This run uses the IHP SG13G2 PDK with a modified .lib file. The gates' delay, capacitance and power values were changed, so the results differ from those of the original IHP SG13G2. The other PDK files (.lef, .gds, wire RC) are unchanged.

### config.mk
export PLATFORM = ihp-sg13g2
export DESIGN_NAME = seven_segment_reader
export DESIGN_NICKNAME = d
export VERILOG_FILES = /design/src/rtl/seven_segment_reader.sv
export SDC_FILE = /design/constraint.sdc
export NUM_CORES = 1
export LEC_CHECK = 0
export ABC_AREA = 1
export BUFFER_PORTS_ARGS = -buffer_cell sg13g2_buf_2
export CORE_MARGIN = 25
export CORE_UTILIZATION = 40
export CTS_CLUSTER_DIAMETER = 80
export CTS_CLUSTER_SIZE = 4
export DETAILED_ROUTE_END_ITERATION = 8
export GPL_TIMING_DRIVEN = 0
export LIB_FILES = /design/modified/sg13g2_stdcell_typ_1p20V_25C.lib
export MAX_ROUTING_LAYER = Metal4
export PLACE_DENSITY = 0.63
export SETUP_SLACK_MARGIN = 0.05
export SYNTH_ARGS = -nofsm -noshare
export SYNTH_HDL_FRONTEND = slang
export SYNTH_SLANG_ARGS = --single-unit
### constraint.sdc
create_clock -name clk -period 1.4 [get_ports clk]
set_clock_uncertainty 0.15 [all_clocks]
set_input_delay 0 -clock clk [delete_from_list [all_inputs] [get_ports clk]]
set_output_delay 0 -clock clk [all_outputs]
set_load 0.01 [all_outputs]
### src/rtl/seven_segment_reader.sv
// -----------------------------------------------------------------------------
// seven_segment_reader
//
// Reads a two-digit multiplexed seven-segment display by sniffing its segment
// and digit-strobe lines. Each strobe/segment combination must stay unchanged
// for STABLE_CYCLES samples before it counts as a digit. After both the tens
// and the ones digit have been captured, the frame is published as BCD digits
// and as a binary value, and valid pulses for one cycle. A pattern that is not
// a decimal digit pulses err and drops the digit captured in that slot.
//
// Parameters
//   STABLE_CYCLES  consecutive identical samples needed to accept a digit (2..15)
//
// Ports
//   clk      in   rising-edge clock
//   rst      in   asynchronous active-high reset
//   seg      in   [6:0] segment lines a..g on bits 0..6, active high
//   dig_sel  in   [1:0] one-hot digit strobe, bit0 = ones, bit1 = tens
//   value    out  [6:0] tens*10 + ones of the last complete frame
//   tens     out  [3:0] BCD tens digit of the last complete frame
//   ones     out  [3:0] BCD ones digit of the last complete frame
//   valid    out  one-cycle pulse when a new frame is published
//   err      out  one-cycle pulse when an illegal pattern is accepted
// -----------------------------------------------------------------------------
module seven_segment_reader #(
    parameter int STABLE_CYCLES = 4
) (
    input  logic       clk,
    input  logic       rst,
    input  logic [6:0] seg,
    input  logic [1:0] dig_sel,
    output logic [6:0] value,
    output logic [3:0] tens,
    output logic [3:0] ones,
    output logic       valid,
    output logic       err
);

    typedef enum logic {
        SCAN = 1'b0,
        HELD = 1'b1
    } state_t;

    localparam int              CW        = 4;
    localparam logic [CW-1:0]   CNT_MAX   = CW'(STABLE_CYCLES);
    localparam logic [CW-1:0]   CNT_LAST  = CW'(STABLE_CYCLES - 1);

    // Maps a segment pattern to {legal, digit}; anything not in the table is illegal.
    function automatic logic [4:0] decode(input logic [6:0] pattern);
        logic [4:0] result;
        case (pattern)
            7'h3F:   result = {1'b1, 4'd0};
            7'h06:   result = {1'b1, 4'd1};
            7'h5B:   result = {1'b1, 4'd2};
            7'h4F:   result = {1'b1, 4'd3};
            7'h66:   result = {1'b1, 4'd4};
            7'h6D:   result = {1'b1, 4'd5};
            7'h7D:   result = {1'b1, 4'd6};
            7'h07:   result = {1'b1, 4'd7};
            7'h7F:   result = {1'b1, 4'd8};
            7'h6F:   result = {1'b1, 4'd9};
            default: result = 5'b0;
        endcase
        return result;
    endfunction

    logic [6:0]    seg_q;
    logic [1:0]    sel_q;
    logic [CW-1:0] cnt;
    state_t        state;
    logic          have_ones;
    logic          have_tens;
    logic [3:0]    ones_d;
    logic [3:0]    tens_d;

    logic          changed;
    logic          sel_one_hot;
    logic          capture;
    logic          legal;
    logic [3:0]    digit;
    logic          bad_capture;
    logic          complete;

    // NOTE: every signal assigned in always_comb gets a default first, so no
    // path through the block can leave a value undefined and infer a latch.
    always_comb begin
        changed     = 1'b0;
        sel_one_hot = 1'b0;
        capture     = 1'b0;
        legal       = 1'b0;
        digit       = 4'd0;
        bad_capture = 1'b0;
        complete    = 1'b0;

        // The sample about to enter seg_q/sel_q differs from the one held now.
        changed     = {seg, dig_sel} != {seg_q, sel_q};
        sel_one_hot = (sel_q == 2'b01) || (sel_q == 2'b10);
        {legal, digit} = decode(seg_q);

        // The counter reaches STABLE_CYCLES on this edge only when it is one
        // short and the sample repeats; a held pattern sits in HELD afterwards,
        // so it is captured exactly once.
        capture     = (state == SCAN) && !changed && (cnt == CNT_LAST) && sel_one_hot;
        bad_capture = capture && !legal;

        // An illegal capture on the completing edge wins: no frame is published.
        complete    = have_ones && have_tens && !bad_capture;
    end

    // NOTE: sequential state uses non-blocking assignments so that every
    // register samples the pre-edge values of the others, independent of
    // statement order.
    always_ff @(posedge clk or posedge rst) begin
        if (rst) begin
            seg_q     <= '0;
            sel_q     <= '0;
            cnt       <= '0;
            state     <= SCAN;
            have_ones <= 1'b0;
            have_tens <= 1'b0;
            ones_d    <= '0;
            tens_d    <= '0;
            value     <= '0;
            tens      <= '0;
            ones      <= '0;
            valid     <= 1'b0;
            err       <= 1'b0;
        end else begin
            seg_q <= seg;
            sel_q <= dig_sel;

            if (changed) begin
                cnt <= CW'(1);
            end else if (cnt != CNT_MAX) begin
                cnt <= cnt + CW'(1);
            end

            case (state)
                SCAN: if (capture) state <= HELD;
                HELD: if (changed) state <= SCAN;
                default: state <= SCAN;
            endcase

            valid <= complete;
            err   <= bad_capture;

            if (complete) begin
                tens      <= tens_d;
                ones      <= ones_d;
                value     <= ({3'b000, tens_d} * 7'd10) + {3'b000, ones_d};
                have_ones <= 1'b0;
                have_tens <= 1'b0;
            end

            // Placed after the completion clear so a capture on the same edge
            // would still be recorded for the following frame.
            if (capture) begin
                if (sel_q[0]) begin
                    have_ones <= legal;
                    if (legal) ones_d <= digit;
                end else begin
                    have_tens <= legal;
                    if (legal) tens_d <= digit;
                end
            end
        end
    end

endmodule

### ihp-sg13g2_excerpts/config.mk
# Some lines of ihp-sg13g2/config.mk
# A value set with ?= is a default, which the design's own settings replace.
export DONT_USE_CELLS += \
sg13g2_lgcp_1 \
sg13g2_sighold \
sg13g2_slgcp_1 \
sg13g2_dfrbp_2
export IO_PLACER_V ?= Metal2
export IO_PLACER_H ?= Metal3
export MIN_ROUTING_LAYER    ?= Metal2
export MAX_ROUTING_LAYER    ?= Metal5
### ihp-sg13g2_excerpts/tech.lef
# Some lines of ihp-sg13g2/lef/sg13g2_tech.lef
LAYER Metal2
  TYPE ROUTING ;
  DIRECTION VERTICAL ;
  PITCH 0.48 ;
  WIDTH 0.20 ;
END Metal2
LAYER Metal3
  TYPE ROUTING ;
  DIRECTION HORIZONTAL ;
  PITCH 0.42 ;
  WIDTH 0.20 ;
END Metal3
LAYER Metal4
  TYPE ROUTING ;
  DIRECTION VERTICAL ;
  PITCH 0.48 ;
  WIDTH 0.20 ;
END Metal4
LAYER Metal5
  TYPE ROUTING ;
  DIRECTION HORIZONTAL ;
  PITCH 0.42 ;
  WIDTH 0.20 ;
END Metal5
# Some lines of ihp-sg13g2/lef/sg13g2_stdcell.lef
SITE CoreSite
  CLASS CORE ;
  SIZE 0.48 BY 3.78 ;
END CoreSite
### ihp-sg13g2_excerpts/setRC.tcl
# Some lines of ihp-sg13g2/setRC.tcl
# Resistance in kohm and capacitance in pF, per um of wire. Final timing uses extracted values instead.
set_layer_rc -layer Metal2 -resistance 2.53519E-03 -capacitance 1.69121E-04
set_layer_rc -layer Metal3 -resistance 1.54329E-03 -capacitance 1.82832E-04
set_layer_rc -layer Metal4 -resistance 6.31424E-04 -capacitance 1.66454E-04
set_layer_rc -layer Metal5 -resistance 6.84051E-04 -capacitance 8.57431E-05
set_wire_rc -signal -resistance 2.07259E-03 -capacitance 1.73072E-04
set_wire_rc -clock -resistance 2.48603E-03 -capacitance 1.44812E-04
### ihp-sg13g2_excerpts/modified/cells.lib
/* modified .lib (not the original values) */
/* An excerpt, not the whole library; the values are the modified ones that the flow read. Cells:
   for some kinds of gate, the type with the most total area after synthesis (run 1). Some cells of
   the worst setup path after synthesis (run 1) are included. Some of that path's arcs have their
   delay table, with only the index points near the path's slews and loads. The other tables are
   samples, cut to their first index points. Other cells, attributes and tables are omitted. */
/* /design/modified/sg13g2_stdcell_typ_1p20V_25C.lib (modified) */
library (sg13g2_stdcell_typ_1p20V_25C) {
  delay_model : table_lookup;
  capacitive_load_unit (1,pf);
  leakage_power_unit : "1pW";
  time_unit : "1ns";
  voltage_unit : "1V";
  nom_voltage : 1.2;
  power_lut_template (POWER_7x7ds1) {
    variable_1 : input_transition_time;
    variable_2 : total_output_net_capacitance;
  }
  lu_table_template (TIMING_DELAY_7x7ds1) {
    variable_1 : input_net_transition;
    variable_2 : total_output_net_capacitance;
  }
  power_lut_template (passive_POWER_7x1ds1) {
    variable_1 : input_transition_time;
  }
  cell (sg13g2_a21o_1) {
    area : 12.7008;
    cell_leakage_power : 308.677;
    pin (X) {
      direction : "output";
      function : "((A1*A2)+B1)";
      timing () {
        related_pin : "A1";
        timing_sense : positive_unate;
        timing_type : combinational;
        cell_rise (TIMING_DELAY_7x7ds1) {
          index_1 ("0.0186, 0.0966");
          index_2 ("0.001, 0.0234");
          values ( \
            "0.0823841, 0.154489", \
            "0.118976, 0.191208" \
          );
        }
      }
    }
    pin (A1) {
      direction : "input";
      capacitance : 0.00312522;
      rise_capacitance : 0.00311648;
      fall_capacitance : 0.00313397;
    }
    pin (A2) {
      direction : "input";
      capacitance : 0.00322844;
      rise_capacitance : 0.0032791;
      fall_capacitance : 0.00317777;
    }
    pin (B1) {
      direction : "input";
      capacitance : 0.00302637;
      rise_capacitance : 0.00310035;
      fall_capacitance : 0.00295241;
    }
  }
  cell (sg13g2_and3_1) {
    area : 12.7008;
    cell_leakage_power : 303.59;
    pin (X) {
      direction : "output";
      function : "(A*B*C)";
      timing () {
        related_pin : "A";
        timing_sense : positive_unate;
        timing_type : combinational;
        cell_rise (TIMING_DELAY_7x7ds1) {
          index_1 ("0.0186, 0.0966");
          index_2 ("0.001, 0.0234");
          values ( \
            "0.0701223, 0.129096", \
            "0.094926, 0.154298" \
          );
        }
      }
    }
    pin (A) {
      direction : "input";
      capacitance : 0.00207929;
      rise_capacitance : 0.00207345;
      fall_capacitance : 0.00208512;
    }
    pin (B) {
      direction : "input";
      capacitance : 0.00206182;
      rise_capacitance : 0.00209635;
      fall_capacitance : 0.00202728;
    }
    pin (C) {
      direction : "input";
      capacitance : 0.00206843;
      rise_capacitance : 0.00211282;
      fall_capacitance : 0.00202405;
    }
  }
  cell (sg13g2_buf_1) {
    area : 7.2576;
    cell_leakage_power : 152.237;
    pin (X) {
      direction : "output";
      function : "A";
    }
    pin (A) {
      direction : "input";
      capacitance : 0.00278397;
      rise_capacitance : 0.00282006;
      fall_capacitance : 0.00274788;
    }
  }
  cell (sg13g2_buf_8) {
    area : 23.5872;
    pin (X) {
      direction : "output";
      function : "A";
      timing () {
        related_pin : "A";
        timing_sense : positive_unate;
        timing_type : combinational;
        cell_fall (TIMING_DELAY_7x7ds1) {
          index_1 ("0.174, 0.3294");
          index_2 ("0.001, 0.1872, 0.312");
          values ( \
            "0.11869, 0.184161, 0.218165", \
            "0.15264, 0.222755, 0.256815" \
          );
        }
      }
    }
    pin (A) {
      direction : "input";
      capacitance : 0.0105359;
      rise_capacitance : 0.0107119;
      fall_capacitance : 0.0103599;
    }
  }
  cell (sg13g2_dfrbpq_1) {
    area : 48.9888;
    cell_leakage_power : 775.984;
    pin (Q) {
      direction : "output";
      function : "IQ";
      timing () {
        related_pin : "CLK";
        timing_sense : non_unate;
        timing_type : rising_edge;
        cell_rise (TIMING_DELAY_7x7ds1) {
          index_1 ("0.0186, 0.0966, 0.174");
          index_2 ("0.0234, 0.039");
          values ( \
            "0.225987, 0.270169", \
            "0.264896, 0.309197", \
            "0.290955, 0.335244" \
          );
        }
      }
    }
    pin (CLK) {
      direction : "input";
      capacitance : 0.00276968;
      rise_capacitance : 0.00296935;
      fall_capacitance : 0.00253673;
      internal_power () {
        rise_power (passive_POWER_7x1ds1) {
          index_1 ("0.0186, 0.0966, 0.174");
          values ( \
            "0.017233, 0.0166304, 0.0166716" \
          );
        }
      }
    }
    pin (D) {
      direction : "input";
      capacitance : 0.00141962;
      rise_capacitance : 0.00140953;
      fall_capacitance : 0.00142972;
    }
    pin (RESET_B) {
      direction : "input";
      capacitance : 0.00508666;
      rise_capacitance : 0.00509659;
      fall_capacitance : 0.00507838;
    }
    ff (IQ,IQN) {
      clear : "RESET_B'";
      clocked_on : "CLK";
      next_state : "D";
    }
  }
  cell (sg13g2_inv_1) {
    area : 5.4432;
    cell_leakage_power : 131.677;
    pin (Y) {
      direction : "output";
      function : "!(A)";
      timing () {
        related_pin : "A";
        timing_sense : negative_unate;
        timing_type : combinational;
        cell_rise (TIMING_DELAY_7x7ds1) {
          index_1 ("0.0186, 0.0966, 0.174");
          index_2 ("0.001, 0.0234");
          values ( \
            "0.0226212, 0.0933866", \
            "0.0438167, 0.140117", \
            "0.0544052, 0.177133" \
          );
        }
      }
    }
    pin (A) {
      direction : "input";
      capacitance : 0.0026954;
      rise_capacitance : 0.00274405;
      fall_capacitance : 0.00264677;
    }
  }
  cell (sg13g2_nand2_1) {
    area : 7.2576;
    cell_leakage_power : 112.931;
    pin (Y) {
      direction : "output";
      function : "!(A*B)";
      internal_power () {
        related_pin : "B";
        rise_power (POWER_7x7ds1) {
          index_1 ("0.0186, 0.0966");
          index_2 ("0.001, 0.0234, 0.039");
          values ( \
            "0.00270459, 0.00290915, 0.00287493", \
            "0.00249308, 0.00272041, 0.00272762" \
          );
        }
      }
    }
    pin (A) {
      direction : "input";
      capacitance : 0.00305909;
      rise_capacitance : 0.0031033;
      fall_capacitance : 0.00301487;
    }
    pin (B) {
      direction : "input";
      capacitance : 0.00315681;
      rise_capacitance : 0.00328179;
      fall_capacitance : 0.00303181;
    }
  }
  cell (sg13g2_nand2_2) {
    area : 10.8864;
    pin (Y) {
      direction : "output";
      function : "!(A*B)";
      timing () {
        related_pin : "A";
        timing_sense : negative_unate;
        timing_type : combinational;
        cell_rise (TIMING_DELAY_7x7ds1) {
          index_1 ("0.0186, 0.0966");
          index_2 ("0.001, 0.0468, 0.078");
          values ( \
            "0.0161514, 0.0684875, 0.102752", \
            "0.0307878, 0.102188, 0.137642" \
          );
        }
        cell_fall (TIMING_DELAY_7x7ds1) {
          index_1 ("0.0186, 0.0966, 0.174");
          index_2 ("0.001, 0.0468");
          values ( \
            "0.0219296, 0.101505", \
            "0.0384447, 0.134209", \
            "0.0477629, 0.162616" \
          );
        }
      }
    }
    pin (A) {
      direction : "input";
      capacitance : 0.00592712;
      rise_capacitance : 0.00602527;
      fall_capacitance : 0.00582897;
    }
    pin (B) {
      direction : "input";
      capacitance : 0.00605592;
      rise_capacitance : 0.00630945;
      fall_capacitance : 0.00580239;
    }
  }
  cell (sg13g2_nand2b_2) {
    area : 14.5152;
    pin (Y) {
      direction : "output";
      function : "!(!A_N*B)";
      timing () {
        related_pin : "A_N";
        timing_sense : positive_unate;
        timing_type : combinational;
        cell_rise (TIMING_DELAY_7x7ds1) {
          index_1 ("0.0186, 0.0966");
          index_2 ("0.001, 0.0468, 0.078");
          values ( \
            "0.0536413, 0.107622, 0.142018", \
            "0.0847781, 0.139255, 0.173668" \
          );
        }
      }
    }
    pin (A_N) {
      direction : "input";
      capacitance : 0.00233166;
      rise_capacitance : 0.00236602;
      fall_capacitance : 0.00229732;
    }
    pin (B) {
      direction : "input";
      capacitance : 0.0059526;
      rise_capacitance : 0.00605088;
      fall_capacitance : 0.00585432;
    }
  }
  cell (sg13g2_nand3_1) {
    area : 9.072;
    pin (Y) {
      direction : "output";
      function : "!(A*B*C)";
      timing () {
        related_pin : "A";
        timing_sense : negative_unate;
        timing_type : combinational;
        cell_fall (TIMING_DELAY_7x7ds1) {
          index_1 ("0.0186, 0.0966");
          index_2 ("0.0234, 0.039");
          values ( \
            "0.142392, 0.215912", \
            "0.171494, 0.245432" \
          );
        }
      }
    }
    pin (A) {
      direction : "input";
      capacitance : 0.00305256;
      rise_capacitance : 0.00309068;
      fall_capacitance : 0.00301443;
    }
    pin (B) {
      direction : "input";
      capacitance : 0.00319006;
      rise_capacitance : 0.0033018;
      fall_capacitance : 0.00307831;
    }
    pin (C) {
      direction : "input";
      capacitance : 0.00315792;
      rise_capacitance : 0.00328627;
      fall_capacitance : 0.00302958;
    }
  }
  cell (sg13g2_nor2_2) {
    area : 10.8864;
    cell_leakage_power : 363.236;
    pin (Y) {
      direction : "output";
      function : "!(A+B)";
      timing () {
        related_pin : "A";
        timing_sense : negative_unate;
        timing_type : combinational;
        cell_fall (TIMING_DELAY_7x7ds1) {
          index_1 ("0.0186, 0.0966, 0.174");
          index_2 ("0.001, 0.0234");
          values ( \
            "0.0212803, 0.0457352", \
            "0.0440009, 0.0827694", \
            "0.05678, 0.107809" \
          );
        }
      }
    }
    pin (A) {
      direction : "input";
      capacitance : 0.00713808;
      rise_capacitance : 0.00708185;
      fall_capacitance : 0.00719432;
    }
    pin (B) {
      direction : "input";
      capacitance : 0.00689331;
      rise_capacitance : 0.00707388;
      fall_capacitance : 0.00671274;
    }
  }
  cell (sg13g2_o21ai_1) {
    area : 9.072;
    cell_leakage_power : 291.272;
    pin (Y) {
      direction : "output";
      function : "!((A1+A2)*B1)";
      timing () {
        related_pin : "A1";
        timing_sense : negative_unate;
        timing_type : combinational;
        cell_rise (TIMING_DELAY_7x7ds1) {
          index_1 ("0.0186, 0.0966, 0.174");
          index_2 ("0.001, 0.0234, 0.039");
          values ( \
            "0.0574837, 0.192319, 0.284646", \
            "0.0819995, 0.220188, 0.312758", \
            "0.0979402, 0.244038, 0.336947" \
          );
        }
      }
    }
    pin (A1) {
      direction : "input";
      capacitance : 0.00411329;
      rise_capacitance : 0.0042263;
      fall_capacitance : 0.00400028;
    }
    pin (A2) {
      direction : "input";
      capacitance : 0.00407553;
      rise_capacitance : 0.0043036;
      fall_capacitance : 0.00384747;
    }
    pin (B1) {
      direction : "input";
      capacitance : 0.00391575;
      rise_capacitance : 0.00402554;
      fall_capacitance : 0.00380596;
    }
  }
  cell (sg13g2_xnor2_1) {
    area : 14.5152;
    cell_leakage_power : 223.982;
    pin (Y) {
      direction : "output";
      function : "!(A^B)";
      timing () {
        related_pin : "A";
        timing_sense : non_unate;
        timing_type : combinational;
        cell_rise (TIMING_DELAY_7x7ds1) {
          index_1 ("0.0186, 0.0966");
          index_2 ("0.001, 0.0234");
          values ( \
            "0.0478686, 0.164045", \
            "0.0721053, 0.192353" \
          );
        }
      }
      internal_power () {
        related_pin : "B";
        rise_power (POWER_7x7ds1) {
          index_1 ("0.0186, 0.0966, 0.174");
          index_2 ("0.001, 0.0234");
          values ( \
            "0.00922741, 0.00918906", \
            "0.00883627, 0.00901914", \
            "0.00884274, 0.00903531" \
          );
        }
      }
    }
    pin (A) {
      direction : "input";
      capacitance : 0.00550935;
      rise_capacitance : 0.00554188;
      fall_capacitance : 0.00547683;
    }
    pin (B) {
      direction : "input";
      capacitance : 0.00498654;
      rise_capacitance : 0.00500742;
      fall_capacitance : 0.00496567;
    }
  }
}
The following results are with the modified .lib, not the original.
* Word-level counts from Yosys, hierarchy flattened
Cells that the tools add are included.
** Cells by class
- Bitwise operators :: 2
- $add $sub $neg :: 2
- Mux-type cells :: 12
- Multiply operators :: 1
- Reductions and logical operators :: 13
- Equality and inequality tests :: 15
** Operator list (count)
- 5-bit one-hot mux with 10 select lines :: 1
- 7-bit equality test (second input constant) :: 7
- 7-bit by 3-bit equality test with 1-bit output (second input constant) :: 2
- 9-bit != test :: 1
- 1-bit 2-to-1 mux :: 8
- 4-bit 2-to-1 mux :: 2
- 7-bit by 4-bit adder with 7-bit output :: 1
- 7-bit by 6-bit equality test with 1-bit output (second input constant) :: 1
- 1-bit logical AND :: 6
- 4-bit by 3-bit multiplier with 6-bit output (second input constant) :: 1
- 3-bit AND reduction :: 2
- 4-bit by 1-bit adder with 4-bit output (second input constant) :: 1
- 4-bit by 2-bit equality test with 1-bit output (second input constant) :: 1
- 4-bit by 3-bit != test with 1-bit output (second input constant) :: 1
- 1-bit logical NOT :: 3
- 2-bit by 1-bit equality test with 1-bit output (second input constant) :: 1
- 2-bit equality test (second input constant) :: 1
- 1-bit NOT :: 2
- 1-bit one-hot mux with 2 select lines :: 1
- 2-bit nonzero test :: 1
- 1-bit logical OR :: 1
** Storage, ports and cells
- Output and inout port bits :: 17
- Bits in registers :: 41
- Logic and storage cells :: 58
- Input port bits :: 11

* Logic depth before layout (Yosys ltp)
Gate-level depths: netlist (run 1).
- Word-level depth :: 11
- Depth in mapped cells :: 13

* Worst setup path before layout (run 1)
No wires, ideal clock.
- Kind :: register to register
- Start point :: register seg_q[6]
- End point :: register ones[1]
- Buffers on the path :: 1
- Arrival time :: 0.964 ns
- Slack :: 0.167 ns
- Cell stages (with the launch flop) :: 12
- Period minus slack after synthesis :: 1.233 ns
- Setup time :: 0.119 ns
- Cells stage by stage :: dfrbpq_1 -> nand2_2 -> nor2_2 -> nand2_2 -> nand2_1 -> nand2b_2 -> nor2_2 -> nand2_2 -> nand3_1 -> buf_8 -> nand2_2 -> nand2_2
** On the way
- Word-level cells in the longest chain between the ends :: 8
- Elaborated cells between the ends (all ways) :: 20
- Those cells by class :: eq/ne (11); mux (1); reduce/logical (8)
** RTL lines
- start, declared :: line 67 : logic [6:0] seg_q;
- start signal, assigned :: line 129 : seg_q <= seg;
- parallel branches: the longest is 5 deep, another holds 5-bit one-hot mux with 10 select lines
- 1-bit logical AND (*) :: line 104 : bad_capture = capture && !legal;
- 1-bit logical NOT (*) :: line 107 : complete = have_ones && have_tens && !bad_capture;
- 1-bit logical AND (*) :: line 107
- end signal, assigned :: line 149 : ones <= ones_d;
- end, declared :: line 34 : output logic [3:0] ones,
Mark *: on every way between the ends.
A chain may end at the register's enable or synchronous reset.

* Final worst setup path (run 1)
- Start point :: register seg_q[5]
- End point :: register tens[1]
** On the way
- Word-level cells in the longest chain between the ends :: 8
- Elaborated cells between the ends (all ways) :: 20
- Those cells by class :: eq/ne (11); mux (1); reduce/logical (8)
** RTL lines
- parallel branches: the longest is 5 deep, another holds 5-bit one-hot mux with 10 select lines
- 1-bit logical AND (*) :: line 104
- 1-bit logical NOT (*) :: line 107
- 1-bit logical AND (*) :: line 107
- end signal, assigned :: line 148 : tens <= tens_d;
- end, declared :: line 33 : output logic [3:0] tens,
Marked as above.

* The excerpt's cells in the synthesized netlist (run 1)
** Cells by type
- dfrbpq_1 :: count 40, area of all instances 1959.6 um^2
- nand2_1 :: count 52, area of all instances 377.4 um^2
- nand2_2 :: count 28, area of all instances 304.8 um^2
- xnor2_1 :: count 16, area of all instances 232.2 um^2
- inv_1 :: count 18, area of all instances 98.0 um^2
- nand3_1 :: count 10, area of all instances 90.7 um^2
- o21ai_1 :: count 10, area of all instances 90.7 um^2
- nor2_2 :: count 8, area of all instances 87.1 um^2
- buf_1 :: count 4, area of all instances 29.0 um^2
- buf_8 :: count 1, area of all instances 23.6 um^2
- nand2b_2 :: count 1, area of all instances 14.5 um^2
- a21o_1 :: count 1, area of all instances 12.7 um^2
- and3_1 :: count 1, area of all instances 12.7 um^2
- other types (10) :: count 45, area of all instances 440.9 um^2
- all cells :: count 235, area of all instances 3774.0 um^2

* Slew, load and delay along the worst setup path after synthesis (run 1)
No wires, ideal clock.
** Start of the path
- Kind :: register to register
- Launch clock arrival :: 0.0000 ns
** Arcs
- dfrbpq_1 :: pins CLK->Q, transitions rise->rise, input transition 0.0000 ns, fanout 7, output load 0.0316 pF, arc delay 0.2400 ns, arrival at the output 0.2400 ns
- nand2_2 :: pins B->Y, transitions rise->fall, input transition 0.1388 ns, fanout 3, output load 0.0132 pF, arc delay 0.0769 ns, arrival at the output 0.3169 ns
- nor2_2 :: pins B->Y, transitions fall->rise, input transition 0.0537 ns, fanout 2, output load 0.0096 pF, arc delay 0.0619 ns, arrival at the output 0.3788 ns
- nand2_2 :: pins B->Y, transitions rise->fall, input transition 0.0584 ns, fanout 2, output load 0.0061 pF, arc delay 0.0454 ns, arrival at the output 0.4242 ns
- nand2_1 :: pins B->Y, transitions fall->rise, input transition 0.0293 ns, fanout 1, output load 0.0024 pF, arc delay 0.0269 ns, arrival at the output 0.4511 ns
- nand2b_2 :: pins A_N->Y, transitions rise->rise, input transition 0.0199 ns, fanout 3, output load 0.0136 pF, arc delay 0.0691 ns, arrival at the output 0.5202 ns
- nor2_2 :: pins A->Y, transitions rise->fall, input transition 0.0359 ns, fanout 3, output load 0.0202 pF, arc delay 0.0500 ns, arrival at the output 0.5702 ns
- nand2_2 :: pins A->Y, transitions fall->rise, input transition 0.0402 ns, fanout 6, output load 0.0182 pF, arc delay 0.0419 ns, arrival at the output 0.6121 ns
- nand3_1 :: pins A->Y, transitions rise->fall, input transition 0.0418 ns, fanout 6, output load 0.0255 pF, arc delay 0.1610 ns, arrival at the output 0.7731 ns
- buf_8 :: pins A->X, transitions fall->fall, input transition 0.1808 ns, fanout 10, output load 0.0583 pF, arc delay 0.1404 ns, arrival at the output 0.9135 ns
- nand2_2 :: pins A->Y, transitions fall->rise, input transition 0.0407 ns, fanout 1, output load 0.0060 pF, arc delay 0.0266 ns, arrival at the output 0.9401 ns
- nand2_2 :: pins A->Y, transitions rise->fall, input transition 0.0262 ns, fanout 1, output load 0.0014 pF, arc delay 0.0243 ns, arrival at the output 0.9644 ns
** At the end point
- Arrival time :: 0.9644 ns
- Required time :: 1.1313 ns
- Slack :: 0.1669 ns

The following results are with the modified .lib, not the original.
==> impl_metrics.prom, run 1 <==
# TYPE chip_impl_metric gauge
chip_impl_metric{name="vdd_ir_drop_max",unit="uV"} 4250
chip_impl_metric{name="synthesis.yosys.warnings",unit=""} 1
chip_impl_metric{name="hold_ws",unit="ns"} 0.0746
chip_impl_metric{name="place_congestion",unit=""} 0.621
chip_impl_metric{name="cts_max_path_buffers",unit=""} 2
chip_impl_info{name="crit_path_start_kind",value="flop"} 1
chip_impl_metric{name="worst_r2r_path_depth",unit=""} 13
chip_impl_metric{name="dieArea",unit="um^2"} 21600
chip_impl_metric{name="finalHoldViolations",unit=""} 0
chip_impl_metric{name="avgSynthCellArea",unit="um^2"} 16.1
chip_impl_metric{name="number_of_placement_rows",unit=""} 25
chip_impl_info{name="post_synth_main_area_contributors",value="sg13g2_dfrbpq_1 (52%), sg13g2_nand2_1 (10%), sg13g2_nand2_2 (8.1%), sg13g2_xnor2_1 (6.2%), sg13g2_nand4_1 (4.0%)"} 1
chip_impl_metric{name="n_tap_cell",unit=""} 0
chip_impl_metric{name="yosys.cell_types.count",unit=""} 23
chip_impl_metric{name="detail_route.drc_violations",unit=""} 0
chip_impl_metric{name="clock_latency",unit="ns"} 0.22
chip_impl_metric{name="clock_sink_count",unit=""} 40
chip_impl_info{name="dominant_combinational_cell_family_by_area_after_synthesis",value="simple AND/OR/NAND/NOR gates"} 1
chip_impl_metric{name="r2r_slack",unit="ns"} 0.11
chip_impl_metric{name="synth_fp_nets",unit=""} 246
chip_impl_info{name="synth_area_leader_cell",value="sg13g2_dfrbpq_1"} 1
chip_impl_metric{name="antenna_found_initial",unit=""} 0
chip_impl_metric{name="setup_viol",unit=""} 0
chip_impl_info{name="grt_setup_unrepaired",value="true"} 1
chip_impl_info{name="worst_hold_path_type",value="in2reg"} 1
chip_impl_metric{name="insertedDiodeCount",unit=""} 0
chip_impl_metric{name="via_count_of_the_routed_design",unit=""} 1656
chip_impl_metric{name="wire_length_of_the_first_global_routing_pass",unit="um"} 9900
chip_impl_info{name="most-common-layout-cells",value="sg13g2_nand2_1 (50), sg13g2_dfrbpq_1 (34), sg13g2_buf_2 (33)"} 1
chip_impl_info{name="critical_path.startpoint",value="seg_q[5]"} 1
chip_impl_metric{name="worstPathRequired",unit="ns"} 1.36
chip_impl_metric{name="design.final.nets",unit=""} 324
chip_impl_info{name="worstHoldEndpoint",value="seg_q[5]"} 1
chip_impl_metric{name="synthesis.instances",unit=""} 235
chip_impl_metric{name="hold-path-cell-count",unit=""} 2
chip_impl_metric{name="numCtsBuffers",unit=""} 9
chip_impl_metric{name="first_global_vias",unit=""} 1718
chip_impl_metric{name="worst_path_arrival_time",unit="ns"} 1.25
chip_impl_metric{name="post-dp-hpwl",unit="um"} 4620
chip_impl_metric{name="vias_per_instance",unit=""} 5.32
chip_impl_metric{name="postSynthRegisterBits",unit=""} 40
chip_impl_metric{name="wire_per_inst",unit="um"} 19.8
chip_impl_metric{name="period_share",unit=""} 0.921
chip_impl_info{name="worstReg2RegEnd",value="tens[1]"} 1
chip_impl_metric{name="grt_max_degree",unit=""} 9
chip_impl_metric{name="power-per-cell-area",unit="nW/um^2"} 652
chip_impl_metric{name="gr-usage-all-layers",unit=""} 0.0567
chip_impl_metric{name="fraction_of_final_layout_cells_with_drive_strength_greater_than_1",unit=""} 0.312
chip_impl_metric{name="cts.reportedPaths.clkPinSlew",unit="ns"} 0.04
chip_impl_metric{name="maxSlewHeadroom",unit=""} 0.912
chip_impl_metric{name="number_of_iterations_in_the_first_detailed_routing_pass",unit=""} 4
chip_impl_metric{name="layout_area_overhead",unit="%"} 23.0
chip_impl_metric{name="drt-initial-drc-count",unit=""} 60
chip_impl_info{name="outcome",value="finished, final reports clean"} 1
chip_impl_metric{name="leakage",unit="nW"} 360
chip_impl_metric{name="core_area",unit="um^2"} 9120
chip_impl_info{name="tritoncts",value="built"} 1
chip_impl_metric{name="max_slew.worst_pin.slew",unit="ns"} 0.220
chip_impl_metric{name="initial_standard_cell_utilization_of_the_core",unit=""} 0.414
chip_impl_metric{name="fin_crit",unit="ns"} 1.29
chip_impl_metric{name="post_synth_and_or_nand_nor_area_fraction",unit=""} 0.340
chip_impl_info{name="critPathKind",value="reg2reg"} 1
chip_impl_metric{name="die_height",unit="um"} 147
chip_impl_info{name="r2r_start",value="seg_q[5]"} 1
chip_impl_metric{name="final_max_slew_viol_count",unit=""} 0
chip_impl_metric{name="drv_fanout",unit=""} 0
chip_impl_info{name="critical_path.endpoint_type",value="flop"} 1
chip_impl_info{name="layout_commonest_cell",value="sg13g2_nand2_1"} 1
chip_impl_metric{name="postRouteAntennaNets",unit=""} 0
chip_impl_metric{name="chipWidth",unit="um"} 147
chip_impl_metric{name="post_synth_mux_area_share",unit=""} 0
chip_impl_metric{name="io-pin-count",unit=""} 28
chip_impl_info{name="hold_path.startpoint",value="seg[5]"} 1
chip_impl_metric{name="synth_compound_area_frac",unit=""} 0.0274
chip_impl_info{name="root_buffer",value="sg13g2_buf_4"} 1
chip_impl_metric{name="ys_seq_area_frac",unit=""} 0.519
chip_impl_metric{name="max_cap_viols",unit=""} 0
chip_impl_metric{name="synth-xor-area-share",unit=""} 0.0692
chip_impl_metric{name="worst-path-max-fanout",unit=""} 4
chip_impl_metric{name="port_buffers",unit=""} 27
chip_impl_metric{name="fin_tns_setup",unit="ns"} 0
chip_impl_metric{name="synth_largest_type_area_fraction",unit=""} 0.519
chip_impl_metric{name="drt-total-wl",unit="um"} 6170
chip_impl_metric{name="total_global_routing_overflow",unit=""} 0
chip_impl_metric{name="cts.htree.levels",unit=""} 3
chip_impl_metric{name="max_freq",unit="MHz"} 776
chip_impl_metric{name="synth.cell_area",unit="um^2"} 3770
worst max-delay path, cell delays in order, from the launching register on:
cell,delay [ns]
sg13g2_dfrbpq_2,0.21
sg13g2_buf_2,0.08
sg13g2_nor3_2,0.12
sg13g2_nand2_2,0.06
sg13g2_nand2_1,0.04
sg13g2_inv_2,0.04
sg13g2_nand2b_2,0.04
sg13g2_nor2_2,0.03
sg13g2_nand2_2,0.04
sg13g2_nand3_1,0.12
sg13g2_buf_8,0.11
sg13g2_buf_2,0.08
sg13g2_nand2_2,0.03
sg13g2_nand2_2,0.03
per-layer routing:
metal / routed length, um / GRT usage / share of wire
Metal2: 3260 / 0.0995 / 0.53
Metal3: 2850 / 0.0672 / 0.46
Metal4: 67 / 0 / 0.011
Metal5: 0 / - / 0
through the flow:
| step | total power, mW | setup slack [ns] | utilization | cells | area, um^2 |
|---|---|---|---|---|---|
| 5_1_grt | 3.10 | 0.0331 | 0.509 | 311 | 4640 |
| 2_1_floorplan | 2.44 | 0.167 | - | 235 | 3770 |
| 3_5_place_dp | 2.47 | -0.252 | 0.451 | 275 | 4110 |
| 3_3_place_gp | 2.47 | -0.104 | 0.441 | 262 | 4020 |
| 6_report | 3.03 | 0.111 | 0.509 | 311 | 4640 |
| 4_1_cts | 3.04 | 0.0519 | 0.493 | 302 | 4490 |
flip-flops by register name, summed over array words and instances, names as in the netlist:
name	cells
cnt	4
state	1
tens_d	4
valid	1
have_ones	1
have_tens	1
value	7
seg_q	7
ones_d	4
err	1
sel_q	2
tens	4
ones	3
cell families (layout without fill, tap and decap cells):
group	after synthesis	in the layout
xor gates and xnor gates	18	18
and+or+nand+nor	141	141
DFF	40	40
buffers and inverters	25	101
AOI/OAI and AO/OA	11	11
Yosys cell counts:
library cell / number
sg13g2_nand2_1: 52
sg13g2_dfrbpq_1: 40
sg13g2_nand2_2: 28
sg13g2_inv_1: 18
sg13g2_xnor2_1: 16
sg13g2_nand4_1: 14
sg13g2_nand3_1: 10
sg13g2_o21ai_1: 10
sg13g2_nand2b_1: 8
sg13g2_nor2_1: 8
sg13g2_nor2_2: 8
sg13g2_buf_1: 4
sg13g2_nor2b_1: 4
sg13g2_nor3_1: 4
sg13g2_inv_2: 2
sg13g2_xor2_1: 2
sg13g2_a21o_1: 1
sg13g2_and3_1: 1
sg13g2_buf_8: 1
sg13g2_nand2b_2: 1
sg13g2_nand3b_1: 1
sg13g2_nor2b_2: 1
sg13g2_nor3_2: 1
cell type report:
class                           count  area, um^2
Inverter                           20         112
Clock buffer                        9         131
Multi-Input combinational cell    170        1660
Buffer                              5        52.6
Fill cell                         553        4480
Sequential cell                    40        1970
Timing Repair Buffer               67         715
where the power goes:
part,switching [mW],total [mW],internal (mW)
sequential,0.00995,2.37,2.36
combinational,0.0488,0.113,0.0643
clock,0.257,0.544,0.287
total,0.315,3.03,2.71
worst max path at each step:
stage                    end
global placement    value[6]
finish               tens[1]
floorplan            ones[1]
detailed placement  value[2]
global route         tens[1]
CTS                  ones[2]
what timing repair did:
action / CTS / global route
endpoints found under the setup margin: 21 / 22
pin swaps: 2 / 5
resized for setup: 8 / 15
hold buffers: 9 / 0
setup buffers: 9 / 9
hold endpoints to repair: 11 / 0
(Power assumes the default switching activity.)
==> inputs of run 2 (changes only) <==
--- a/config.mk
+++ b/config.mk
@@ -14,7 +14,6 @@
 export DETAILED_ROUTE_END_ITERATION = 8
 export GPL_TIMING_DRIVEN = 0
 export LIB_FILES = /design/modified/sg13g2_stdcell_typ_1p20V_25C.lib
-export MAX_ROUTING_LAYER = Metal4
 export PLACE_DENSITY = 0.63
 export SETUP_SLACK_MARGIN = 0.05
 export SYNTH_ARGS = -nofsm -noshare
The following results are with the modified .lib, not the original.
==> run 2 against run 1 <==
  * Flip-flop and latch count unchanged
  * Clock power is 0.7% lower
  * Sequential share of layout area is 0.33 points higher
  * Highest routed layer unchanged
==> impl_metrics.prom, run 2 (same netlist as run 1, synthesis figures left out) <==
# TYPE chip_impl_metric gauge
chip_impl_metric{name="worst_path_arrival_time",unit="ns"} 1.25
chip_impl_info{name="grt_setup_unrepaired",value="true"} 1
chip_impl_metric{name="vdd_ir_drop_max",unit="uV"} 4330
chip_impl_metric{name="core_area",unit="um^2"} 9120
chip_impl_info{name="outcome",value="finished, final reports clean"} 1
chip_impl_metric{name="leakage",unit="nW"} 361
chip_impl_metric{name="hold-path-cell-count",unit=""} 2
chip_impl_metric{name="fin_crit",unit="ns"} 1.29
chip_impl_metric{name="drt-initial-drc-count",unit=""} 50
chip_impl_metric{name="post-route-util",unit=""} 0.505
chip_impl_info{name="critPathCapture",value="value[3]"} 1
chip_impl_metric{name="r2r_slack",unit="ns"} 0.11
chip_impl_metric{name="dr_wl_metal3",unit="um"} 2860
chip_impl_metric{name="drv_fanout",unit=""} 0
chip_impl_metric{name="post-dp-hpwl",unit="um"} 4620
chip_impl_metric{name="max_freq",unit="MHz"} 773
chip_impl_metric{name="dieArea",unit="um^2"} 21600
chip_impl_metric{name="n_tap_cell",unit=""} 0
chip_impl_metric{name="final_max_slew_viol_count",unit=""} 0
chip_impl_info{name="slowest_stage",value="sg13g2_dfrbpq_2"} 1
chip_impl_info{name="worstReg2RegEnd",value="value[3]"} 1
chip_impl_info{name="critical_path.endpoint_type",value="flop"} 1
chip_impl_info{name="layout_commonest_cell",value="sg13g2_nand2_1"} 1
chip_impl_metric{name="numCtsBuffers",unit=""} 9
chip_impl_metric{name="antenna_found_initial",unit=""} 0
chip_impl_info{name="worst_hold_path_type",value="in2reg"} 1
chip_impl_metric{name="io-pin-count",unit=""} 28
chip_impl_metric{name="insertedDiodeCount",unit=""} 0
chip_impl_metric{name="setup_viol",unit=""} 0
chip_impl_metric{name="number_of_iterations_in_the_first_detailed_routing_pass",unit=""} 4
chip_impl_info{name="critPathKind",value="reg2reg"} 1
chip_impl_info{name="critical_path.startpoint",value="seg_q[5]"} 1
chip_impl_metric{name="fin_area",unit="um^2"} 4600
chip_impl_metric{name="maxSlewHeadroom",unit=""} 0.912
chip_impl_info{name="most-common-layout-cells",value="sg13g2_nand2_1 (50), sg13g2_dfrbpq_1 (34), sg13g2_buf_2 (33)"} 1
chip_impl_info{name="crit_path_cell_trace",value="buf_2 > nor3_2 > nand2_2 > nand2_1 > inv_2 > nand2b_2 > nor2_2 > nand2_2 > nand3_1 > buf_8 > buf_8 > nand2_2 > nand2_2"} 1
chip_impl_metric{name="total_global_routing_overflow",unit=""} 0
chip_impl_metric{name="grt_max_degree",unit=""} 9
chip_impl_info{name="critical_path.most_common_cell",value="sg13g2_nand2_2"} 1
chip_impl_metric{name="wl_metal2",unit="um"} 3200
chip_impl_metric{name="fin_tns_setup",unit="ns"} 0
chip_impl_metric{name="via_count_of_the_routed_design",unit=""} 1662
chip_impl_info{name="biggestRegsByFlops",value="seg_q: 7 flops, value: 7 flops"} 1
chip_impl_metric{name="cts.htree.levels",unit=""} 3
chip_impl_info{name="crit_path_start_kind",value="flop"} 1
chip_impl_metric{name="place_congestion",unit=""} 0.503
chip_impl_metric{name="place_ws",unit="ns"} -0.252
chip_impl_metric{name="postLayoutSetupSlackWorst",unit="ns"} 0.107
chip_impl_metric{name="first_global_vias",unit=""} 1703
chip_impl_metric{name="drt-total-wl",unit="um"} 6150
chip_impl_metric{name="clock_sink_count",unit=""} 40
chip_impl_metric{name="port_buffers",unit=""} 27
chip_impl_metric{name="gr-usage-all-layers",unit=""} 0.0406
chip_impl_info{name="tritoncts",value="built"} 1
chip_impl_metric{name="critical_path_cell_count",unit=""} 13
chip_impl_metric{name="dpl_cell_area",unit="um^2"} 4110
chip_impl_metric{name="routed-wl-metal4",unit="um"} 93
chip_impl_metric{name="finalHoldViolations",unit=""} 0
chip_impl_metric{name="worst-path-max-fanout",unit=""} 8
chip_impl_metric{name="max_cap_viols",unit=""} 0
chip_impl_metric{name="initial_standard_cell_utilization_of_the_core",unit=""} 0.414
chip_impl_metric{name="chipWidth",unit="um"} 147
chip_impl_metric{name="max_stage_delay",unit="ns"} 0.21
chip_impl_info{name="timing.critical_path.max_delay_family",value="simple AND/OR/NAND/NOR gates"} 1
chip_impl_metric{name="number_of_placement_rows",unit=""} 25
chip_impl_metric{name="hold_ws",unit="ns"} 0.0784
chip_impl_metric{name="fraction_of_final_layout_cells_with_drive_strength_greater_than_1",unit=""} 0.314
chip_impl_metric{name="die_height",unit="um"} 147
chip_impl_metric{name="wire_per_inst",unit="um"} 19.9
chip_impl_metric{name="worstPathRequired",unit="ns"} 1.36
chip_impl_metric{name="critical_path.n_buffers_inverters",unit=""} 4
chip_impl_info{name="r2r_start",value="seg_q[5]"} 1
chip_impl_metric{name="layout_area_overhead",unit="%"} 22.0
chip_impl_info{name="root_buffer",value="sg13g2_buf_4"} 1
chip_impl_metric{name="postRouteAntennaNets",unit=""} 0
chip_impl_metric{name="power-per-cell-area",unit="nW/um^2"} 656
chip_impl_metric{name="detail_route.drc_violations",unit=""} 0
chip_impl_metric{name="vias_per_instance",unit=""} 5.38
chip_impl_metric{name="period_share",unit=""} 0.924
chip_impl_metric{name="cts_max_path_buffers",unit=""} 2
chip_impl_metric{name="max_slew.worst_pin.slew",unit="ns"} 0.221
chip_impl_metric{name="worst_r2r_path_depth",unit=""} 13
chip_impl_metric{name="clock_latency",unit="ns"} 0.22
chip_impl_metric{name="design.final.nets",unit=""} 322
chip_impl_metric{name="cts.reportedPaths.clkPinSlew",unit="ns"} 0.04
chip_impl_metric{name="wire_length_of_the_first_global_routing_pass",unit="um"} 9860
[run 2: changes by cell type in the layout (fill, tap and decap cells not counted)]
cell / delta
sg13g2_buf_8: +1
sg13g2_buf_1: -2
sg13g2_buf_16: -1
[run 2: timing repair]
action,4_1_cts,5_1_grt
gates resized for setup,8,14
gates cloned,0,0
endpoints found under the hold margin,11,0
hold buffers,9,0
endpoints found under the setup margin,21,22
setup buffers,9,7
pin swaps,2,5
[run 2: worst reg2reg max path, delay by kind of cell (launching register included)]
family,cells,stage delay (ns)
buf+inv,4,0.31
flops,1,0.21
simple gates,9,0.52
[run 2: area by class of cell]
class / instances / area [um^2]
plain buffers: 5 / 52.6
clock buffers: 9 / 131
fillers: 555 / 4510
inverters: 20 / 112
multi-input cells: 170 / 1660
flip-flops and latches: 40 / 1970
repair buffers: 65 / 679
[run 2: worst min path at each step]
| stage | slack (ns) | from | endpoint |
|---|---|---|---|
| 2_1_floorplan | -0.12 | seg[0] | seg_q[0] |
| 3_3_place_gp | -0.05 | seg[1] | seg_q[1] |
| 3_5_place_dp | -0.05 | seg[1] | seg_q[1] |
| 4_1_cts | 0.06 | seg[6] | seg_q[6] |
| 5_1_grt | 0.05 | seg[5] | seg_q[5] |
| 6_report | 0.08 | seg[5] | seg_q[5] |
[run 2: through the flow]
step,cells,total power [mW]
floorplan,235,2.44
global placement,262,2.47
detailed placement,275,2.47
CTS,302,3.04
global route,309,3.10
finish,309,3.02
[run 2: per-layer routing]
metal / vias to the layer above / part of all wire / track usage
Metal3: 21 / 0.46 / 0.0687
Metal4: 0 / 0.015 / 0
Metal5: - / 0 / 0
Metal2: 707 / 0.52 / 0.0968
Metal1: 934 / - / -
[run 2: power by group]
| part | total [mW] | internal, mW | switching, mW |
|---|---|---|---|
| Sequential | 2.37 | 2.36 | 0.00990 |
| Combinational | 0.112 | 0.0638 | 0.0485 |
| Clock | 0.540 | 0.287 | 0.252 |
==> inputs of run 3 (changes only) <==
--- a/config.mk
+++ b/config.mk
@@ -5,7 +5,7 @@
 export SDC_FILE = /design/constraint.sdc
 export NUM_CORES = 1
 export LEC_CHECK = 0
-export ABC_AREA = 1
+export ABC_AREA = 0
 export BUFFER_PORTS_ARGS = -buffer_cell sg13g2_buf_2
 export CORE_MARGIN = 25
 export CORE_UTILIZATION = 40
@@ -14,7 +14,7 @@
 export DETAILED_ROUTE_END_ITERATION = 8
 export GPL_TIMING_DRIVEN = 0
 export LIB_FILES = /design/modified/sg13g2_stdcell_typ_1p20V_25C.lib
-export PLACE_DENSITY = 0.63
+export PLACE_DENSITY = 0.67
 export SETUP_SLACK_MARGIN = 0.05
 export SYNTH_ARGS = -nofsm -noshare
 export SYNTH_HDL_FRONTEND = slang
The following results are with the modified .lib, not the original.
==> run 3 against run 2 <==
  * Flip-flop and latch count unchanged
  * Clock-buffer cell count unchanged
  * The flow now finishes with violations (negative setup slack)
  * Global-route usage rose by 0.74 points
  * Core utilization grew 4.4 points
==> impl_metrics.prom, run 3 <==
# TYPE chip_impl_metric gauge
chip_impl_info{name="biggestRegsByFlops",value="seg_q: 7 flops, value: 7 flops"} 1
chip_impl_info{name="synth_area_leader_cell",value="sg13g2_dfrbpq_1"} 1
chip_impl_metric{name="insertedDiodeCount",unit=""} 0
chip_impl_metric{name="detail_route.drc_violations",unit=""} 0
chip_impl_metric{name="chipWidth",unit="um"} 147
chip_impl_metric{name="postRouteAntennaNets",unit=""} 0
chip_impl_metric{name="design.final.nets",unit=""} 319
chip_impl_metric{name="max_stage_delay",unit="ns"} 0.24
chip_impl_metric{name="synth.cell_area",unit="um^2"} 3780
chip_impl_info{name="timing.critical_path.max_delay_family",value="simple AND/OR/NAND/NOR gates"} 1
chip_impl_info{name="critPathKind",value="reg2reg"} 1
chip_impl_info{name="most-common-layout-cells",value="sg13g2_buf_1 (51), sg13g2_buf_2 (36), sg13g2_dfrbpq_1 (29)"} 1
chip_impl_metric{name="post-dp-hpwl",unit="um"} 4590
chip_impl_metric{name="synth_fp_nets",unit=""} 212
chip_impl_metric{name="clock_latency",unit="ns"} 0.23
chip_impl_metric{name="number_of_placement_rows",unit=""} 25
chip_impl_info{name="grt_busiest_layer",value="Metal2"} 1
chip_impl_metric{name="wire_per_inst",unit="um"} 24.0
chip_impl_metric{name="yosys.cell_types.count",unit=""} 33
chip_impl_metric{name="synth_largest_type_area_fraction",unit=""} 0.518
chip_impl_metric{name="hold-path-cell-count",unit=""} 6
chip_impl_metric{name="place_congestion",unit=""} 0.486
chip_impl_metric{name="synthesis.instances",unit=""} 201
chip_impl_metric{name="io-pin-count",unit=""} 28
chip_impl_metric{name="hold_ws",unit="ns"} 0.0229
chip_impl_info{name="hold_path.startpoint",value="seg[0]"} 1
chip_impl_info{name="r2r_start",value="seg_q[1]"} 1
chip_impl_metric{name="clock_sink_count",unit=""} 40
chip_impl_metric{name="critical_path.n_buffers_inverters",unit=""} 2
chip_impl_metric{name="max_freq",unit="MHz"} 638
chip_impl_metric{name="total_global_routing_overflow",unit=""} 0
chip_impl_metric{name="post-route-util",unit=""} 0.549
chip_impl_metric{name="first_global_vias",unit=""} 1793
chip_impl_metric{name="setup_viol",unit=""} 20
chip_impl_metric{name="n_tap_cell",unit=""} 0
chip_impl_metric{name="die_height",unit="um"} 147
chip_impl_info{name="grt_setup_unrepaired",value="true"} 1
chip_impl_metric{name="worst_r2r_path_depth",unit=""} 8
chip_impl_metric{name="worst_path_arrival_time",unit="ns"} 1.52
chip_impl_metric{name="period_share",unit=""} 1.12
chip_impl_metric{name="gr-usage-metal4",unit=""} 0
chip_impl_metric{name="postLayoutSetupSlackWorst",unit="ns"} -0.167
chip_impl_metric{name="max_slew.worst_pin.slew",unit="ns"} 0.224
chip_impl_info{name="synth.most_common_cell",value="sg13g2_dfrbpq_1"} 1
chip_impl_info{name="netlist_top_cells_count",value="sg13g2_dfrbpq_1 (40), sg13g2_o21ai_1 (16), sg13g2_mux2_1 (15), sg13g2_nor2_1 (15), sg13g2_xnor2_1 (15)"} 1
chip_impl_metric{name="number_of_iterations_in_the_first_detailed_routing_pass",unit=""} 4
chip_impl_metric{name="grt.metal2_usage",unit=""} 0.126
chip_impl_metric{name="synthesis.yosys.warnings",unit=""} 1
chip_impl_info{name="outcome",value="complete, but fails checks"} 1
chip_impl_metric{name="max_cap_viols",unit=""} 0
chip_impl_metric{name="routed-wl-metal4",unit="um"} 140
chip_impl_metric{name="postSynthRegisterBits",unit=""} 40
chip_impl_info{name="layout_commonest_cell",value="sg13g2_buf_1"} 1
chip_impl_metric{name="drt-total-wl",unit="um"} 7500
chip_impl_metric{name="numCtsBuffers",unit=""} 9
chip_impl_info{name="root_buffer",value="sg13g2_buf_4"} 1
chip_impl_metric{name="antenna_found_initial",unit=""} 0
chip_impl_info{name="slowest_stage",value="sg13g2_mux2_2"} 1
chip_impl_info{name="critical_path.endpoint_type",value="flop"} 1
chip_impl_metric{name="wl_metal2",unit="um"} 4290
chip_impl_metric{name="cts.htree.levels",unit=""} 3
chip_impl_info{name="worst_hold_path_type",value="in2reg"} 1
chip_impl_metric{name="fin_area",unit="um^2"} 5000
chip_impl_metric{name="finalHoldViolations",unit=""} 0
chip_impl_info{name="failed_checks",value="negative setup slack"} 1
chip_impl_metric{name="power-per-cell-area",unit="nW/um^2"} 633
chip_impl_info{name="crit_path_start_kind",value="flop"} 1
chip_impl_metric{name="avgSynthCellArea",unit="um^2"} 18.8
chip_impl_metric{name="gr-usage-all-layers",unit=""} 0.0480
chip_impl_metric{name="wire_length_of_the_first_global_routing_pass",unit="um"} 11400
chip_impl_metric{name="via_count_of_the_routed_design",unit=""} 1809
chip_impl_metric{name="final_max_slew_viol_count",unit=""} 0
chip_impl_metric{name="drv_fanout",unit=""} 0
chip_impl_info{name="worstReg2RegEnd",value="tens[0]"} 1
chip_impl_metric{name="worstPathRequired",unit="ns"} 1.35
chip_impl_metric{name="initial_standard_cell_utilization_of_the_core",unit=""} 0.415
chip_impl_metric{name="core_area",unit="um^2"} 9120
chip_impl_info{name="tritoncts",value="built"} 1
chip_impl_metric{name="vdd_ir_drop_max",unit="uV"} 4410
chip_impl_info{name="worstHoldEndpoint",value="err"} 1
chip_impl_metric{name="leakage",unit="nW"} 354
chip_impl_metric{name="layout_area_overhead",unit="%"} 32.2
chip_impl_metric{name="cts_max_path_buffers",unit=""} 2
chip_impl_metric{name="fraction_of_final_layout_cells_with_drive_strength_greater_than_1",unit=""} 0.294
chip_impl_info{name="post_synth_main_area_contributors",value="sg13g2_dfrbpq_1 (52%), sg13g2_mux2_1 (7.2%), sg13g2_xnor2_1 (5.8%), sg13g2_o21ai_1 (3.8%), sg13g2_mux2_2 (3.2%)"} 1
chip_impl_metric{name="dr_wl_metal3",unit="um"} 3070
chip_impl_metric{name="port_buffers",unit=""} 27
chip_impl_metric{name="use_metal3",unit=""} 0.0726
chip_impl_metric{name="dpl_cell_area",unit="um^2"} 4150
chip_impl_metric{name="maxSlewHeadroom",unit=""} 0.911
chip_impl_metric{name="dieArea",unit="um^2"} 21700
chip_impl_metric{name="cts.reportedPaths.clkPinSlew",unit="ns"} 0.04
chip_impl_metric{name="post-layout-total-power",unit="mW"} 3.17
chip_impl_metric{name="fin_crit",unit="ns"} 1.57
chip_impl_metric{name="worst-path-max-fanout",unit=""} 5
chip_impl_info{name="crit_path_cell_trace",value="nand4_1 > nor2_2 > a221oi_1 > and3_1 > buf_4 > nor3_2 > buf_2 > mux2_2"} 1
chip_impl_metric{name="r2r_slack",unit="ns"} -0.17
chip_impl_metric{name="ys_seq_area_frac",unit=""} 0.518
chip_impl_metric{name="vias_per_instance",unit=""} 5.78
chip_impl_metric{name="grt_max_degree",unit=""} 9
chip_impl_metric{name="drt-initial-drc-count",unit=""} 137
chip_impl_info{name="synth_top_flop_cell",value="sg13g2_dfrbpq_1"} 1
[run 3: cell count changes after synthesis, moves of 9 or more]
cell,before,now
sg13g2_nand2_1,52,14
sg13g2_nand2_2,28,0
sg13g2_mux2_1,0,15
sg13g2_nand4_1,14,3
sg13g2_inv_1,18,8
sg13g2_a21oi_1,0,9
[run 3: final cells by class]
class / count / area (um^2)
clock buffer: 9 / 131
sequential: 40 / 1980
inverter: 8 / 45.4
buffer: 9 / 116
multi-input combinational: 144 / 1750
fill: 499 / 4110
clock inverter: 7 / 38.1
timing repair buffer: 96 / 947
[run 3: kinds of logic (layout without fill, tap and decap cells)]
kind of cell,Yosys count,after routing,synth area share
buffers and inverters,17,129,0.0422
DFF,40,40,0.518
AOI/OAI and AO/OA,27,27,0.0666
muxes,21,21,0.104
xor gates and xnor gates,22,22,0.0844
and+or+nand+nor,74,74,0.186
[run 3: worst register-to-register path: stages (launching register included)]
cell and delay [ns]:
sg13g2_dfrbpq_2 0.23, sg13g2_nand4_1 0.17, sg13g2_nor2_2 0.12, sg13g2_a221oi_1 0.12
sg13g2_and3_1 0.09, sg13g2_buf_4 0.08, sg13g2_nor3_2 0.12, sg13g2_buf_2 0.14
sg13g2_mux2_2 0.24
[run 3: repair_timing]
| item | 4_1_cts | 5_1_grt |
|---|---|---|
| setup buffers | 51 | 14 |
| gates resized for setup | 30 | 8 |
| pin swaps | 16 | 9 |
| hold endpoints to repair | 13 | 0 |
| setup endpoints to repair | 23 | 24 |
| hold buffers | 9 | 0 |
[run 3: power by group]
group	switching, mW	internal (mW)	total (mW)
registers	0.0106	2.41	2.42
logic	0.0652	0.0819	0.147
clock network	0.287	0.317	0.604
[run 3: through the flow]
step	worst slack (ns)	std cells	setup TNS, ns
2_1_floorplan	-0.117	201	-1.43
3_3_place_gp	-0.266	228	-6.65
3_5_place_dp	-0.654	241	-8.40
4_1_cts	-0.105	312	-1.48
5_1_grt	-0.273	313	-4.22
6_report	-0.167	313	-2.38
[run 3: worst max path at each step]
stage | start | to | cells past startpoint
6_report | seg_q[1] | tens[0] | 8
3_3_place_gp | seg_q[4] | ones[3] | 8
4_1_cts | seg_q[4] | tens[0] | 8
2_1_floorplan | seg_q[3] | ones[3] | 8
5_1_grt | seg_q[1] | tens[0] | 8
3_5_place_dp | seg_q[5] | tens[3] | 11
[run 3: metal layers]
layer | vias to the layer above | share of wire
Metal1 | 941 | -
Metal2 | 830 | 0.57
Metal3 | 38 | 0.41
Metal4 | 0 | 0.019
Metal5 | - | 0
